## src/rtl/id_issue_stage_if.sv

```systemverilog
// ID-to-EX issue bus: decoded instruction into the stage, registered instruction out to EX.
// master = decoder/EX side, slave = the issue stage.
interface id_issue_stage_if #(
  parameter int unsigned DATA_W = 32,
  parameter int unsigned REG_AW = 5,
  parameter int unsigned NSRC   = 2,
  parameter int unsigned PAY_W  = 43
);
  logic                     in_valid;
  logic                     in_ready;
  logic [PAY_W-1:0]         in_payload;
  logic [NSRC*REG_AW-1:0]   in_src_addr;
  logic [NSRC-1:0]          in_src_used;
  logic [NSRC*DATA_W-1:0]   in_rf_data;
  logic                     out_valid;
  logic                     out_ready;
  logic [PAY_W-1:0]         out_payload;
  logic [NSRC*DATA_W-1:0]   out_src_data;

  modport master (
    output in_valid, in_payload, in_src_addr, in_src_used, in_rf_data, out_ready,
    input  in_ready, out_valid, out_payload, out_src_data
  );

  modport slave (
    input  in_valid, in_payload, in_src_addr, in_src_used, in_rf_data, out_ready,
    output in_ready, out_valid, out_payload, out_src_data
  );
endinterface

```

## src/rtl/id_issue_stage.sv

```systemverilog
// Decode-to-execute issue stage: operand forwarding (EX > ME > WB > regfile), load-use
// interlock and valid/ready output register. Optional stall counter under ID_STALL_CNT_EN.
module id_issue_stage #(
    parameter int unsigned DATA_W = 32,
    parameter int unsigned REG_AW = 5,
    parameter int unsigned NSRC   = 2,
    parameter int unsigned PAY_W  = 43
) (
    input  logic              clk,
    input  logic              resetn,
    input  logic              flush,
    id_issue_stage_if.slave   bus,
    input  logic              ex_wen,
    input  logic [REG_AW-1:0] ex_waddr,
    input  logic [DATA_W-1:0] ex_wdata,
    input  logic              ex_load,
    input  logic              me_wen,
    input  logic [REG_AW-1:0] me_waddr,
    input  logic [DATA_W-1:0] me_wdata,
    input  logic              me_load_pend,
    input  logic              wb_wen,
    input  logic [REG_AW-1:0] wb_waddr,
    input  logic [DATA_W-1:0] wb_wdata,
    output logic              hazard,
    output logic [31:0]       stall_cycles
);

    logic [NSRC*DATA_W-1:0] fwd_data;
    logic [REG_AW-1:0]      src_a;
    logic                   ex_hit;
    logic                   me_hit;
    logic                   wb_hit;
    logic                   issue;

    logic                   out_valid_q, out_valid_d;
    logic [PAY_W-1:0]       out_payload_q, out_payload_d;
    logic [NSRC*DATA_W-1:0] out_src_data_q, out_src_data_d;

    // r0 is hardwired zero: never forwarded and never a hazard source
    always_comb begin
        fwd_data = '0;
        hazard   = 1'b0;
        src_a    = '0;
        ex_hit   = 1'b0;
        me_hit   = 1'b0;
        wb_hit   = 1'b0;
        for (int unsigned i = 0; i < NSRC; i++) begin
            src_a  = bus.in_src_addr[i*REG_AW +: REG_AW];
            ex_hit = ex_wen && (ex_waddr == src_a);
            me_hit = me_wen && (me_waddr == src_a);
            wb_hit = wb_wen && (wb_waddr == src_a);
            if (src_a != '0) begin
                if (ex_hit)
                    fwd_data[i*DATA_W +: DATA_W] = ex_wdata;
                else if (me_hit)
                    fwd_data[i*DATA_W +: DATA_W] = me_wdata;
                else if (wb_hit)
                    fwd_data[i*DATA_W +: DATA_W] = wb_wdata;
                else
                    fwd_data[i*DATA_W +: DATA_W] = bus.in_rf_data[i*DATA_W +: DATA_W];
                if (bus.in_src_used[i] && ((ex_hit && ex_load) || (me_hit && me_load_pend)))
                    hazard = 1'b1;
            end
        end
    end

    assign issue        = bus.in_valid && !hazard && !flush && (!out_valid_q || bus.out_ready);
    assign bus.in_ready = issue;

    always_comb begin
        out_valid_d    = out_valid_q;
        out_payload_d  = out_payload_q;
        out_src_data_d = out_src_data_q;
        if (flush) begin
            out_valid_d = 1'b0;
        end else if (issue) begin
            out_valid_d    = 1'b1;
            out_payload_d  = bus.in_payload;
            out_src_data_d = fwd_data;
        end else if (bus.out_ready) begin
            out_valid_d = 1'b0;
        end
    end

    always_ff @(posedge clk) begin
        if (!resetn) begin
            out_valid_q    <= 1'b0;
            out_payload_q  <= '0;
            out_src_data_q <= '0;
        end else begin
            out_valid_q    <= out_valid_d;
            out_payload_q  <= out_payload_d;
            out_src_data_q <= out_src_data_d;
        end
    end

    assign bus.out_valid    = out_valid_q;
    assign bus.out_payload  = out_payload_q;
    assign bus.out_src_data = out_src_data_q;

`ifdef ID_STALL_CNT_EN
    logic [31:0] stall_cycles_q, stall_cycles_d;

    always_comb begin
        stall_cycles_d = stall_cycles_q;
        if (bus.in_valid && hazard && !flush)
            stall_cycles_d = stall_cycles_q + 32'd1;
    end

    always_ff @(posedge clk) begin
        if (!resetn)
            stall_cycles_q <= '0;
        else
            stall_cycles_q <= stall_cycles_d;
    end

    assign stall_cycles = stall_cycles_q;
`else
    assign stall_cycles = '0;
`endif

endmodule

```

## src/flat_wrapper.sv

```systemverilog
// flat-port wrapper written by rule: the top's interface ports become plain ports
module id_issue_stage_flat 
#(
    parameter int unsigned DATA_W = 32,
    parameter int unsigned REG_AW = 5,
    parameter int unsigned NSRC   = 2,
    parameter int unsigned PAY_W  = 43
)
  (clk, resetn, flush, ex_wen, ex_waddr, ex_wdata, ex_load, me_wen, me_waddr, me_wdata, me_load_pend, wb_wen, wb_waddr, wb_wdata, hazard, stall_cycles, bus_in_valid, bus_in_payload, bus_in_src_addr, bus_in_src_used, bus_in_rf_data, bus_out_ready, bus_in_ready, bus_out_valid, bus_out_payload, bus_out_src_data);
  id_issue_stage_if #(.DATA_W(DATA_W), .REG_AW(REG_AW), .NSRC(NSRC), .PAY_W(PAY_W)) bus_i ();
  input  logic clk;
  input  logic resetn;
  input  logic flush;
  input  logic ex_wen;
  input  logic [REG_AW-1:0] ex_waddr;
  input  logic [DATA_W-1:0] ex_wdata;
  input  logic ex_load;
  input  logic me_wen;
  input  logic [REG_AW-1:0] me_waddr;
  input  logic [DATA_W-1:0] me_wdata;
  input  logic me_load_pend;
  input  logic wb_wen;
  input  logic [REG_AW-1:0] wb_waddr;
  input  logic [DATA_W-1:0] wb_wdata;
  output logic hazard;
  output logic [31:0] stall_cycles;
  input wire logic [$bits(bus_i.in_valid)-1:0] bus_in_valid;
  input wire logic [$bits(bus_i.in_payload)-1:0] bus_in_payload;
  input wire logic [$bits(bus_i.in_src_addr)-1:0] bus_in_src_addr;
  input wire logic [$bits(bus_i.in_src_used)-1:0] bus_in_src_used;
  input wire logic [$bits(bus_i.in_rf_data)-1:0] bus_in_rf_data;
  input wire logic [$bits(bus_i.out_ready)-1:0] bus_out_ready;
  output wire logic [$bits(bus_i.in_ready)-1:0] bus_in_ready;
  output wire logic [$bits(bus_i.out_valid)-1:0] bus_out_valid;
  output wire logic [$bits(bus_i.out_payload)-1:0] bus_out_payload;
  output wire logic [$bits(bus_i.out_src_data)-1:0] bus_out_src_data;
  assign bus_i.in_valid = bus_in_valid;
  assign bus_i.in_payload = bus_in_payload;
  assign bus_i.in_src_addr = bus_in_src_addr;
  assign bus_i.in_src_used = bus_in_src_used;
  assign bus_i.in_rf_data = bus_in_rf_data;
  assign bus_i.out_ready = bus_out_ready;
  assign bus_in_ready = bus_i.in_ready;
  assign bus_out_valid = bus_i.out_valid;
  assign bus_out_payload = bus_i.out_payload;
  assign bus_out_src_data = bus_i.out_src_data;
  id_issue_stage #(.DATA_W(DATA_W), .REG_AW(REG_AW), .NSRC(NSRC), .PAY_W(PAY_W)) u_core (.clk(clk), .resetn(resetn), .flush(flush), .bus(bus_i), .ex_wen(ex_wen), .ex_waddr(ex_waddr), .ex_wdata(ex_wdata), .ex_load(ex_load), .me_wen(me_wen), .me_waddr(me_waddr), .me_wdata(me_wdata), .me_load_pend(me_load_pend), .wb_wen(wb_wen), .wb_waddr(wb_waddr), .wb_wdata(wb_wdata), .hazard(hazard), .stall_cycles(stall_cycles));
endmodule
```

## config.mk

```make
export PLATFORM = asap7
export DESIGN_NAME = id_issue_stage_flat
export DESIGN_NICKNAME = d
export VERILOG_FILES = /design/src/rtl/id_issue_stage_if.sv /design/src/rtl/id_issue_stage.sv /design/src/flat_wrapper.sv
export SDC_FILE = /design/constraint.sdc
export NUM_CORES = 1
export LEC_CHECK = 0
export BUFFER_PORTS_ARGS = -buffer_cell BUFx2_ASAP7_75t_R
export CAP_MARGIN = 15
export CORE_MARGIN = 0.75
export CORE_UTILIZATION = 40
export CORNER = BC
export DETAILED_ROUTE_END_ITERATION = 8
export PLACE_DENSITY_LB_ADDON = 0.2
export SKIP_CTS_REPAIR_TIMING = 1
export SLEW_MARGIN = 10
export SYNTH_ARGS = -nofsm -noshare
export SYNTH_HDL_FRONTEND = slang
export SYNTH_SLANG_ARGS = --single-unit
```

## constraint.sdc

```tcl
# times in ps, capacitances in fF
create_clock -name clk -period 244 [get_ports clk]
set_input_delay 12.2 -clock clk [delete_from_list [all_inputs] [get_ports clk]]
set_output_delay 12.2 -clock clk [all_outputs]
set_load 2 [all_outputs]
```

==> results.md, run 1 <==
* Vias per Instance at 7.00
* Max Slew Vio Count at 0
* Status: complete, no violations
* Core region area at about 240 sq um
* CP Buf/Inv Count at 3
* Routed vias at between 10000 and 15000
* Largest stage delay, worst path at 44 ps
* Most common flop cell mapped by yosys: DFFHQNx1
* Max cap viols at 0
* IO Count at 382
* Placed cells at approximately 1200
* Net Sw Frac at 29.1%
* Fin Clk Skew at 3.61 ps
* Area delta synth->final at 47.5%
* Top delay family on crit path: buffers and inverters
* Seq/Total Area, Yosys at 32.9%
* Yosys reg bits at 108
* Worst setup SP type: register
* Netlist Area Pre-Place at 95.8 sq um
* Total Wirelength at ~3300 um
* Synth Instances at 806
* Setup violations, final at 0
* CP endpoint kind: primary output
* Share of the synthesized area in the top cell type at 32.9%
* First-pass GRT wire length at 4490 um
* Total track usage at 12.6%
* IR drop worst, VDD at approximately 5.5 mV
* Static leakage power at between 80 and 90 nW
* Comb power frac at between 30% and 40%
* Sequential share of power at a little over two fifths
* CP Max Fanout at 45
* Commonest cells post-synth: OA21x2, AO21x1, INVx1
* Die X at 17.0 um
* Total clock buffers created by CTS at 9
* TritonCTS clock tree: built
* Fillers at 1311
* Core Util, Final at 59.5%
* Critical path type: reg -> out
* Number of diodes at 0
* Clock Latency Late Sink at 51 ps
* Max_slew headroom at between 70% and 80%
* Most frequent cell after synthesis: OA21x2
* Worst Max-Slew Pin Slew at ~82 ps
* Warnings from Yosys at 1
* Place WS at 8.92 ps
* Non-Filler Instances at 1481
* Critical path required time at 232 ps
* Full die area at between 200 and 300 sq um
* P per Cell Area at about 12000 nW/um^2
* Post-synthesis cell type count at 31
* Drt drc at 0
* Nets at between 1500 and 2000
* Period minus WS final at 225 ps
* Buffers on Ports at ~350
* Clk pwr share at between 20% and 30%
* Area leader, netlist: DFFHQNx1
* RSZ-0062 raised after global routing: no
* Min-Delay Path Class: in -> reg
* DIE HEIGHT at 17.0 um
* Clock sink count at 108
* Switch Pwr at 0.000511 W
* Layout cell share with drive strength beyond 1 at 59.9%
* DRT iter0 DRCs at around 190
* Detail Route Antenna Nets at 0
* Drt first pass iters at 4
* Slowest library cell on the worst path: DFFHQNx1
* Largest net degree at the start of global routing at 53
* Wire per inst at 2.20 um
* Vias in the first global route at 8739
* Placed wire-length estimate at roughly 2300 um
* Setup TNS at 0 ps
* Avg Cell Area, Syn at 0.119 sq um
* Final period utilization at 92.3%
* Area contributors post-synth: DFFHQNx1, OA21x2, AO21x1, AO22x1, AO32x1
* Gr ovfl total at 0
* Asr flop ratio synth at 0%
* Root buffer cell: BUFx4
* Clock transition at path regs at 25 ps
* Final hold vios at 0
* Core Rows at between 50 and 60
* Worst Slack Setup Final at approximately 19 ps
* Max Freq at 4440 MHz
* P_int at 0.00124 W
* Crit path cell chain: NOR2x1 -> OR3x1 -> AO211x2 -> INVx2 -> BUFx10 -> BUFx6f
* Global placer's final weighted congestion at between 0.5 and 0.6
* Worst EP arrival at 213 ps
* H-tree depth at 3
* Initial core utilization at 40.3%
* Max Buffers Root-to-Sink at 2
per-layer routing:
metal	part of all wire [%]	wire, um	track usage [%]	vias up
M3	47	1520	24.2	926
M7	0	0	0	-
M2	33	1070	27.4	5272
M1	-	-	-	3945
M4	14	460	4.63	223
M6	0	0	0	0
M5	6.2	203	5.51	0
layout make-up:
cell class                 count  area [sq um]  share of cell area (%)
clock inverter                 5         0.787                   0.557
inverter                     123          5.39                    3.82
sequential                   108          31.5                    22.3
multi-input combinational    472          51.1                    36.2
tap                          114          3.32                    2.35
timing repair buffer         616          46.2                    32.7
clock buffer                  11          1.59                    1.12
tie                           32          1.40                   0.990
tightest hold or removal path, cell delays in order:
cell    delay, ps
BUFx2          11
OA21x2         15
AO22x1         13
AO32x1         13
power groups by stage:
stage	clock network, W	registers [W]	logic, W
floorplan	0	0.000757	0.000300
global placement	0	0.000758	0.000464
detailed placement	0	0.000758	0.000465
CTS	0.000454	0.000732	0.000466
global route	0.000472	0.000734	0.000591
finish	0.000454	0.000732	0.000566
path summary, 6_finish.rpt:
check	startpoint	end	slack [ps]	depth (start not counted)
setup reg to reg	u_core.bus.out_valid$_SDFFE_PP0P_	u_core.bus.out_payload[30]$_SDFFE_PN0P_	40	7
hold / removal	me_wdata[21]	u_core.bus.out_src_data[21]$_SDFFE_PN0P_	0.6	4
setup / recovery	u_core.bus.out_valid$_SDFFE_PP0P_	bus_in_ready	19	6
hold reg to reg	u_core.bus.out_src_data[48]$_SDFFE_PN0P_	u_core.bus.out_src_data[48]$_SDFFE_PN0P_	47	2
cells by family after synthesis:
| family | Yosys count | share of synthesized area [%] |
|---|---|---|
| flip-flops | 108 | 32.9 |
| AO/OA/AOI/OAI | 419 | 46.6 |
| XOR/XNOR | 18 | 3.04 |
| AND/OR/NAND/NOR | 35 | 3.74 |
| buffers and inverters | 225 | 13.7 |
| other | 1 | 0.0457 |
placed cells by master, fill, tap and decap left out, types with 2 or more instances in the layout:
| master | n |
|---|---|
| AND2x2 | 9 |
| XNOR2x1 | 2 |
| BUFx2 | 583 |
| DFFHQNx1 | 108 |
| AO22x1 | 61 |
| BUFx3 | 20 |
| AOI22x1 | 3 |
| OR5x1 | 2 |
| AO32x1 | 65 |
| AND3x1 | 8 |
| OR3x1 | 2 |
| NAND3x1 | 3 |
| XOR2x2 | 3 |
| AND4x1 | 4 |
| BUFx6f | 12 |
| OA222x2 | 2 |
| AO221x1 | 7 |
| OA211x2 | 6 |
| BUFx4 | 9 |
| NAND2x1 | 3 |
| TIELOx1 | 32 |
| AO21x1 | 123 |
| OA21x2 | 149 |
| INVx1 | 122 |
| XNOR2x2 | 13 |
per-stage QoR:
stage                     instance area [sq um]  total power (W)  hold slack (ps)
final                                       141          0.00175            0.577
after global routing                        141          0.00180           -0.328
after CTS                                   124          0.00165            -18.9
after detailed placement                    122          0.00122             40.1
after global placement                      122          0.00122             40.0
after floorplan                            97.2          0.00106             28.0
sequential cells by signal, summed over array words and instances (netlist names):
signal and cells:
u_core.bus.out_valid 1, u_core.bus.out_src_data 64, u_core.bus.out_payload 43
(Power assumes the default switching activity.)
==> inputs of run 2 (changes only) <==
clock period = 190 ps   (was 244 ps; I/O delays follow)
==> run 2 against run 1 <==
Compared with the run above:
- the flow now finishes with violations (setup timing)
- non-clock buffer count increased by 65
- first-iteration DRC count decreased by 5.9%
- wire length increased by 4.0%
- sequential share of layout area decreased by 1.1 points
==> results.md, run 2 (same netlist as run 1, synthesis figures left out) <==
* Core Rows at 57 (unchanged)
* Worst Max-Slew Pin Slew at 70.4 ps (-11.9 ps)
* Worst R2R Start: u_core.bus.out_valid$_SDFFE_PP0P_
* Post-route cell area at 149 sq um (+5.2%)
* RSZ-0062 raised after global routing: yes
* Net Sw Frac at 30.0% (+0.89 points)
* Violated checks: setup timing
* Final hold vios at 0 (unchanged)
* Root buffer cell: BUFx4
* Area delta synth->final at 55.1%
* Wire per inst at 2.18 um (-0.50%)
* Max reg flops at 64 (unchanged)
* Most frequent cells in the layout: BUFx2, OA21x2, AO21x1
* Clock sink count at 108 (unchanged)
* Hold Path Origin: me_wdata[5]
* Hold depth at 4 (unchanged)
* Clock Latency Late Sink at 51 ps (about the same)
* Max Buffers Root-to-Sink at 2 (unchanged)
* Status: finished with violations
* Clock transition at path regs at 27 ps (+2 ps)
* IR drop worst, VDD at 6.92 mV (+26%)
* Post-DP Area at 126 sq um (+3.4%)
* M3 routed WL at 1530 um (+1.1%)
* Initial core utilization at 40.3% (unchanged)
* Place WS at -37.3 ps (-46.3 ps)
* Max Freq at between 5000 and 6000 MHz
* CP Buf/Inv Count at 3 (unchanged)
* CP endpoint kind: primary output
* Drt drc at 0 (unchanged)
* Static leakage power at 96.0 nW (+7.5%)
* WL M2 at 1160 um (+7.9%)
* Layout cell share with drive strength beyond 1 at 61.9% (+2.0 points)
* Top delay family on crit path: flip-flops
* Commonest non-fill, non-tap cell in the layout: BUFx2
* P per Cell Area at 15500 nW/um^2 (+25%)
* Full die area at 288 sq um (unchanged)
* Vias in the first global route at 8730 (-0.10%)
* Sequential share of power at 40.8% (-1.0 points)
* Fin Clk Skew at 3.00 ps (-0.618 ps)
* Switch Pwr at 0.000693 W (+36%)
* Largest stage delay, worst path at 44 ps (about the same)
* Buffers on Ports at 349 (unchanged)
* Crit path cell chain: NOR2x1 -> OR3x1 -> AO211x2 -> INVx2 -> BUFx6f -> BUFx6f
* CP dominant cell by count: BUFx6f
* Routed vias at 10805 (+4.2%)
* Gr ovfl total at 0 (unchanged)
* DRT iter0 DRCs at 175 (-5.9%)
* First-pass GRT wire length at 4530 um (+0.89%)
* Comb power frac at 33.9% (+1.6 points)
* Max_slew headroom at 78.0% (+3.7 points)
* Setup TNS at -9.35 ps (-9.35 ps)
* Wire length on M4 at 495 um (+7.6%)
* Period minus WS final at 199 ps
* Clk pwr share at 25.3% (-0.6 points)
* Setup violations, final at 1 (+1)
* Drt first pass iters at 4 (unchanged)
* Max Slew Vio Count at 0 (unchanged)
* Global placer's final weighted congestion at 0.558 (-5.6%)
* Die X at 17.0 um (unchanged)
* Nets at 1669 (+4.2%)
* Slowest library cell on the worst path: DFFHQNx1
* Final period utilization at 105%
* Core region area at 238 sq um (unchanged)
* Total Wirelength at 3380 um (+4.0%)
* Worst setup SP type: register
* Max cap viols at 0 (unchanged)
* Worst Slack Setup Final at -9.35 ps (-28.1 ps)
* Largest net degree at the start of global routing at 39 (-26%)
* Crit path launch: u_core.bus.out_valid$_SDFFE_PP0P_
* TritonCTS clock tree: built
* Placed wire-length estimate at 2380 um (+4.0%)
* IO Count at 382 (unchanged)
* Worst EP arrival at 190 ps (-23 ps)
* CP Depth at 6 (unchanged)
* R2r worst-path depth at 7 (unchanged)
* Vias per Instance at 6.98 (-0.28%)
* Total clock buffers created by CTS at 9 (unchanged)
* WHS at 1.18 ps (+0.605 ps)
* Min-Delay Path Class: in -> reg
* H-tree depth at 3 (unchanged)
* Critical path type: reg -> out
* Total track usage at 12.6% (+0.014 points)
* Critical path required time at 181 ps (-51 ps)
* Detail Route Antenna Nets at 0 (unchanged)
* CP Max Fanout at 6 (-87%)
* P_int at 0.00161 W (+30%)
* Number of diodes at 0 (unchanged)
* DIE HEIGHT at 17.0 um (unchanged)
run 2: cell count changes in the layout (fill, tap and decap cells not counted), moves of 2 or more:
cell / change
BUFx2: +24
BUFx3: +24
BUFx6f: +14
AND3x4: +2
BUFx12f: +2
BUFx4f: +2
run 2: area by class of cell:
type	count	area [sq um]
clock inverter	6	1.43
timing repair buffer	681	52.6
fill	1314	89.1
sequential	108	31.5
multi-input combinational	474	51.6
tap	114	3.32
inverter	123	5.41
clock buffer	10	1.36
tie	32	1.40
run 2: path summary, 6_finish.rpt:
path / to / slack [ps]
worst max-delay path: bus_in_ready / -9
worst min-delay path: u_core.bus.out_src_data[5]$_SDFFE_PN0P_ / 1
worst max register to register: u_core.bus.out_src_data[36]$_SDFFE_PN0P_ / 1
worst min register to register: u_core.bus.out_src_data[8]$_SDFFE_PN0P_ / 46
run 2: tightest hold or removal path, delay by kind of cell:
kind                   cells  cell delay [ps]
buffers and inverters      1               11
AOI/OAI and AO/OA          3               46
run 2: stage by stage:
step / util, % / instances / total power [W]
after floorplan: - / 837 / 0.00136
after CTS: 54.1 / 1281 / 0.00216
after global routing: 62.5 / 1548 / 0.00237
after global placement: 52.9 / 1265 / 0.00160
after detailed placement: 52.9 / 1265 / 0.00160
final: 62.5 / 1548 / 0.00231
run 2: power by group through the flow:
stage | combinational, W | clock, W | sequential, W
after floorplan | 0.000386 | 0 | 0.000973
after global placement | 0.000627 | 0 | 0.000974
after detailed placement | 0.000629 | 0 | 0.000974
after CTS | 0.000631 | 0.000591 | 0.000941
after global routing | 0.000816 | 0.000613 | 0.000944
final | 0.000783 | 0.000583 | 0.000941
run 2: layer usage:
| layer | share of wire [%] | vias up | track usage [%] |
|---|---|---|---|
| M7 | 0.030 | - | 0 |
| M6 | 0 | 2 | 0 |
| M5 | 5.7 | 4 | 4.91 |
| M4 | 15 | 226 | 5.67 |
| M3 | 45 | 952 | 23.3 |
| M2 | 34 | 5538 | 28.2 |
| M1 | - | 4083 | - |
==> inputs of run 3 (changes only) <==
ABC_AREA = 1   (was not set)
BUFFER_PORTS_ARGS = not set   (was -buffer_cell BUFx2_ASAP7_75t_R)
DONT_BUFFER_PORTS = 1   (was not set)
SKIP_LAST_GASP = 1   (was not set)
==> run 3 against run 2 <==
Compared with the run above:
- the flow finishes with violations (hold timing, setup timing)
- first-iteration DRC count fell by 12%
- clock-buffer cell count rose by 3
- clock power fell by 4.6%
- critical path depth did not move
- register-to-register slack barely moved
- critical endpoint unchanged
- sequential power fell by 0.6%
- critical path type unchanged
- combinational power rose by 15%
- synthesized cell count rose by 56%
==> results.md, run 3 <==
* WHS at -11.3 ps (-12.5 ps)
* Post-route cell area at 170 sq um (+15%)
* Violated checks: hold timing, setup timing
* Non-Filler Instances at 1666 (+7.6%)
* Clock sink count at 108 (unchanged)
* Gr ovfl total at 0 (unchanged)
* TritonCTS clock tree: built
* Warnings from Yosys at 1 (unchanged)
* Global placer's final weighted congestion at 0.595 (+6.7%)
* RSZ-0062 raised after global routing: yes
* Most common flop cell mapped by yosys: DFFHQNx1
* Drt first pass iters at 4 (unchanged)
* Clock Latency Late Sink at 51 ps (about the same)
* CP dominant cell by count: BUFx6f
* Largest family of logic cells by synthesized area: compound AO/OA/AOI/OAI gates
* Core region area at 358 sq um (+51%)
* Root buffer cell: BUFx4
* Detail Route Antenna Nets at 0 (unchanged)
* Total Wirelength at 3880 um (+15%)
* P per Cell Area at 14000 nW/um^2 (-9.7%)
* Critical path type: reg -> out
* Sequential share of power at 39.1% (-1.7 points)
* Fin Clk Skew at 3.98 ps (+0.981 ps)
* Most frequent cells in the layout: BUFx2, OAI21x1, AOI21x1
* Total clock buffers created by CTS at 9 (unchanged)
* Crit path cell chain: NOR2x1 -> OR3x2 -> NOR3x2 -> BUFx6f -> BUFx6f -> BUFx6f
* Xor/xnor cell area share of the yosys netlist at 4.03% (+0.99 points)
* Status: finished with violations
* Max reg flops at 64 (unchanged)
* Routed vias at 11418 (+5.7%)
* Area contributors post-synth: DFFHQNx1, AOI21x1, OAI21x1, NAND2x1, NAND3x1
* Core Rows at 70 (+23%)
* Vias in the first global route at 9450 (+8.2%)
* Worst EP arrival at 202 ps (+12 ps)
* Largest net degree at the start of global routing at 55 (+41%)
* Final period utilization at 111% (+6.5 points)
* DIE HEIGHT at 20.5 um (+21%)
* Final hold vios at 64 (+64)
* Worst setup SP type: register
* Setup violations, final at 1 (unchanged)
* DRT iter0 DRCs at 154 (-12%)
* Compound-Gate Fraction of Synth Area at 34.0% (-13 points)
* Number of diodes at 0 (unchanged)
* Period minus WS final at 212 ps (+12.3 ps)
* Buffers on Ports at 0 (-100%)
* Wire per inst at 2.33 um (+6.6%)
* Netlist Area Pre-Place at 145 sq um (+51%)
* Max_slew headroom at 58.7% (-19 points)
* Synth Instances at 1255 (+56%)
* Comb power frac at 37.6% (+3.7 points)
* Full die area at 421 sq um (+46%)
* IR drop worst, VDD at 6.35 mV (-8.2%)
* Clk pwr share at 23.3% (-2.0 points)
* Share of the synthesized area in the top cell type at 21.8% (-11 points)
* Layout cell share with drive strength beyond 1 at 31.5% (-30 points)
* Area delta synth->final at 17.9%
* Asr flop ratio synth at 0% (unchanged)
* CP Max Fanout at 5 (-1)
* Nets at 1761 (+5.5%)
* FF-to-FF setup slack at 2 ps (about the same)
* Post-synthesis cell type count at 28 (-9.7%)
* H-tree depth at 3 (unchanged)
* CP Buf/Inv Count at 3 (unchanged)
* Largest stage delay, worst path at 44 ps (about the same)
* Commonest non-fill, non-tap cell in the layout: BUFx2
* Max cap viols at 0 (unchanged)
* Initial core utilization at 40.4% (+0.054 points)
* IO Count at 382 (unchanged)
* Min-Delay Path Class: in -> reg
* Total track usage at 10.6% (-2.0 points)
* Seq/Total Area, Yosys at 21.8% (-11 points)
* Yosys reg bits at 108 (unchanged)
* Clock transition at path regs at 25 ps (-2 ps)
* CP endpoint kind: primary output
* Area leader, netlist: DFFHQNx1
* Post-DP Area at 147 sq um (+17%)
* Adder-Cell Fraction of Synth Area at 0% (unchanged)
* Max Buffers Root-to-Sink at 2 (unchanged)
* Max Freq at 4720 MHz (-5.8%)
* Static leakage power at 106 nW (+10%)
* Slowest library cell on the worst path: DFFHQNx1
* Post-synthesis simple-gate area fraction at 27.1% (+23 points)
* Placed wire-length estimate at 3120 um (+31%)
* Worst Max-Slew Pin Slew at 132 ps (+61.8 ps)
* Commonest cells post-synth: AOI21x1, OAI21x1, INVx1
* Critical path required time at 181 ps (about the same)
* Die X at 20.5 um (+21%)
* Top delay family on crit path: simple AND/OR/NAND/NOR gates
* Vias per Instance at 6.85 (-1.8%)
* First-pass GRT wire length at 5400 um (+19%)
* Max Slew Vio Count at 0 (unchanged)
* Worst Slack Setup Final at -21.7 ps (-12.3 ps)
* Net Sw Frac at 34.8% (+4.8 points)
* Avg Cell Area, Syn at 0.115 sq um (-3.1%)
* Placed cells at 1367 (+8.1%)
* Drt drc at 0 (unchanged)
* Switch Pwr at 0.000833 W (+20%)
* P_int at 0.00156 W (-3.5%)
-- run 3: cell count changes after synthesis, sizes merged, moves of 57 or more --
| cell | before | now |
|---|---|---|
| AO32 | 65 | 0 |
| AOI21 | 0 | 194 |
| OAI21 | 0 | 194 |
| AO22 | 62 | 0 |
| NAND2 | 3 | 144 |
| AO21 | 123 | 43 |
| AND2 | 9 | 66 |
| NAND3 | 3 | 66 |
| NOR2 | 1 | 104 |
| OA21 | 149 | 1 |
-- run 3: final cells by class --
| cell class | count | area, sq um |
|---|---|---|
| clock buffers | 13 | 1.78 |
| clock inverters | 3 | 0.292 |
| fillers | 1929 | 188 |
| inverters | 159 | 7.00 |
| multi-input cells | 855 | 94.4 |
| flip-flops and latches | 108 | 31.5 |
| well taps | 140 | 4.08 |
| tie cells | 32 | 1.40 |
| repair buffers | 356 | 30.1 |
-- run 3: power by group through the flow --
stage | sequential (W) | clock (W) | combinational (W)
floorplan | 0.000968 | 0 | 0.000663
global placement | 0.000969 | 0 | 0.000737
detailed placement | 0.000969 | 0 | 0.000739
CTS | 0.000935 | 0.000569 | 0.000741
global route | 0.000937 | 0.000587 | 0.000939
finish | 0.000935 | 0.000556 | 0.000898
-- run 3: path summary, 6_finish.rpt --
kind | to | from | cells past startpoint
worst min register to register | u_core.bus.out_src_data[24]$_SDFFE_PN0P_ | u_core.bus.out_src_data[24]$_SDFFE_PN0P_ | 3
worst min-delay path | u_core.bus.out_src_data[53]$_SDFFE_PN0P_ | bus_in_rf_data[53] | 6
worst max-delay path | bus_in_ready | u_core.bus.out_valid$_SDFFE_PP0P_ | 6
worst max register to register | u_core.bus.out_payload[40]$_SDFFE_PN0P_ | u_core.bus.out_valid$_SDFFE_PP0P_ | 7
-- run 3: metal layers --
metal	share of wire (%)	wire (um)	GRT usage, %	vias to the layer above
M4	11	439	5.85	255
M1	-	-	-	4473
M5	6.8	262	4.66	6
M3	49	1910	21.4	732
M2	33	1270	20.1	5952
M7	0	0	0	-
M6	0	0	0	0
-- run 3: logic make-up (layout without fill, tap and decap cells) --
family / after synthesis / count (layout)
buffers and inverters: 291 / 531
AND/OR/NAND/NOR: 387 / 387
AO/OA/AOI/OAI: 432 / 432
XOR/XNOR: 36 / 36
flip-flops: 108 / 108
other: 1 / 32
-- run 3: through the flow --
stage / TNS (ps) / total power [W] / util, % / hold slack, ps / worst slack [ps]
CTS: -44.7 / 0.00224 / 41.7 / -41.2 / -44.7
global placement: 0 / 0.00171 / 41.1 / 16.9 / 2.34
floorplan: 0 / 0.00163 / - / 16.6 / 1.99
global route: -61.9 / 0.00246 / 47.6 / -13.8 / -30.2
finish: -21.7 / 0.00239 / 47.6 / -11.3 / -21.7
detailed placement: 0 / 0.00171 / 41.1 / 17.1 / 0.552
-- run 3: worst reg2reg max path, stage delays in order (launching register included) --
cell,delay [ps]
DFFHQNx1,44
NOR2x1,12
OR3x2,33
NOR3x2,17
BUFx3,22
BUFx6f,23
NOR2x1,19
NOR2x1,9
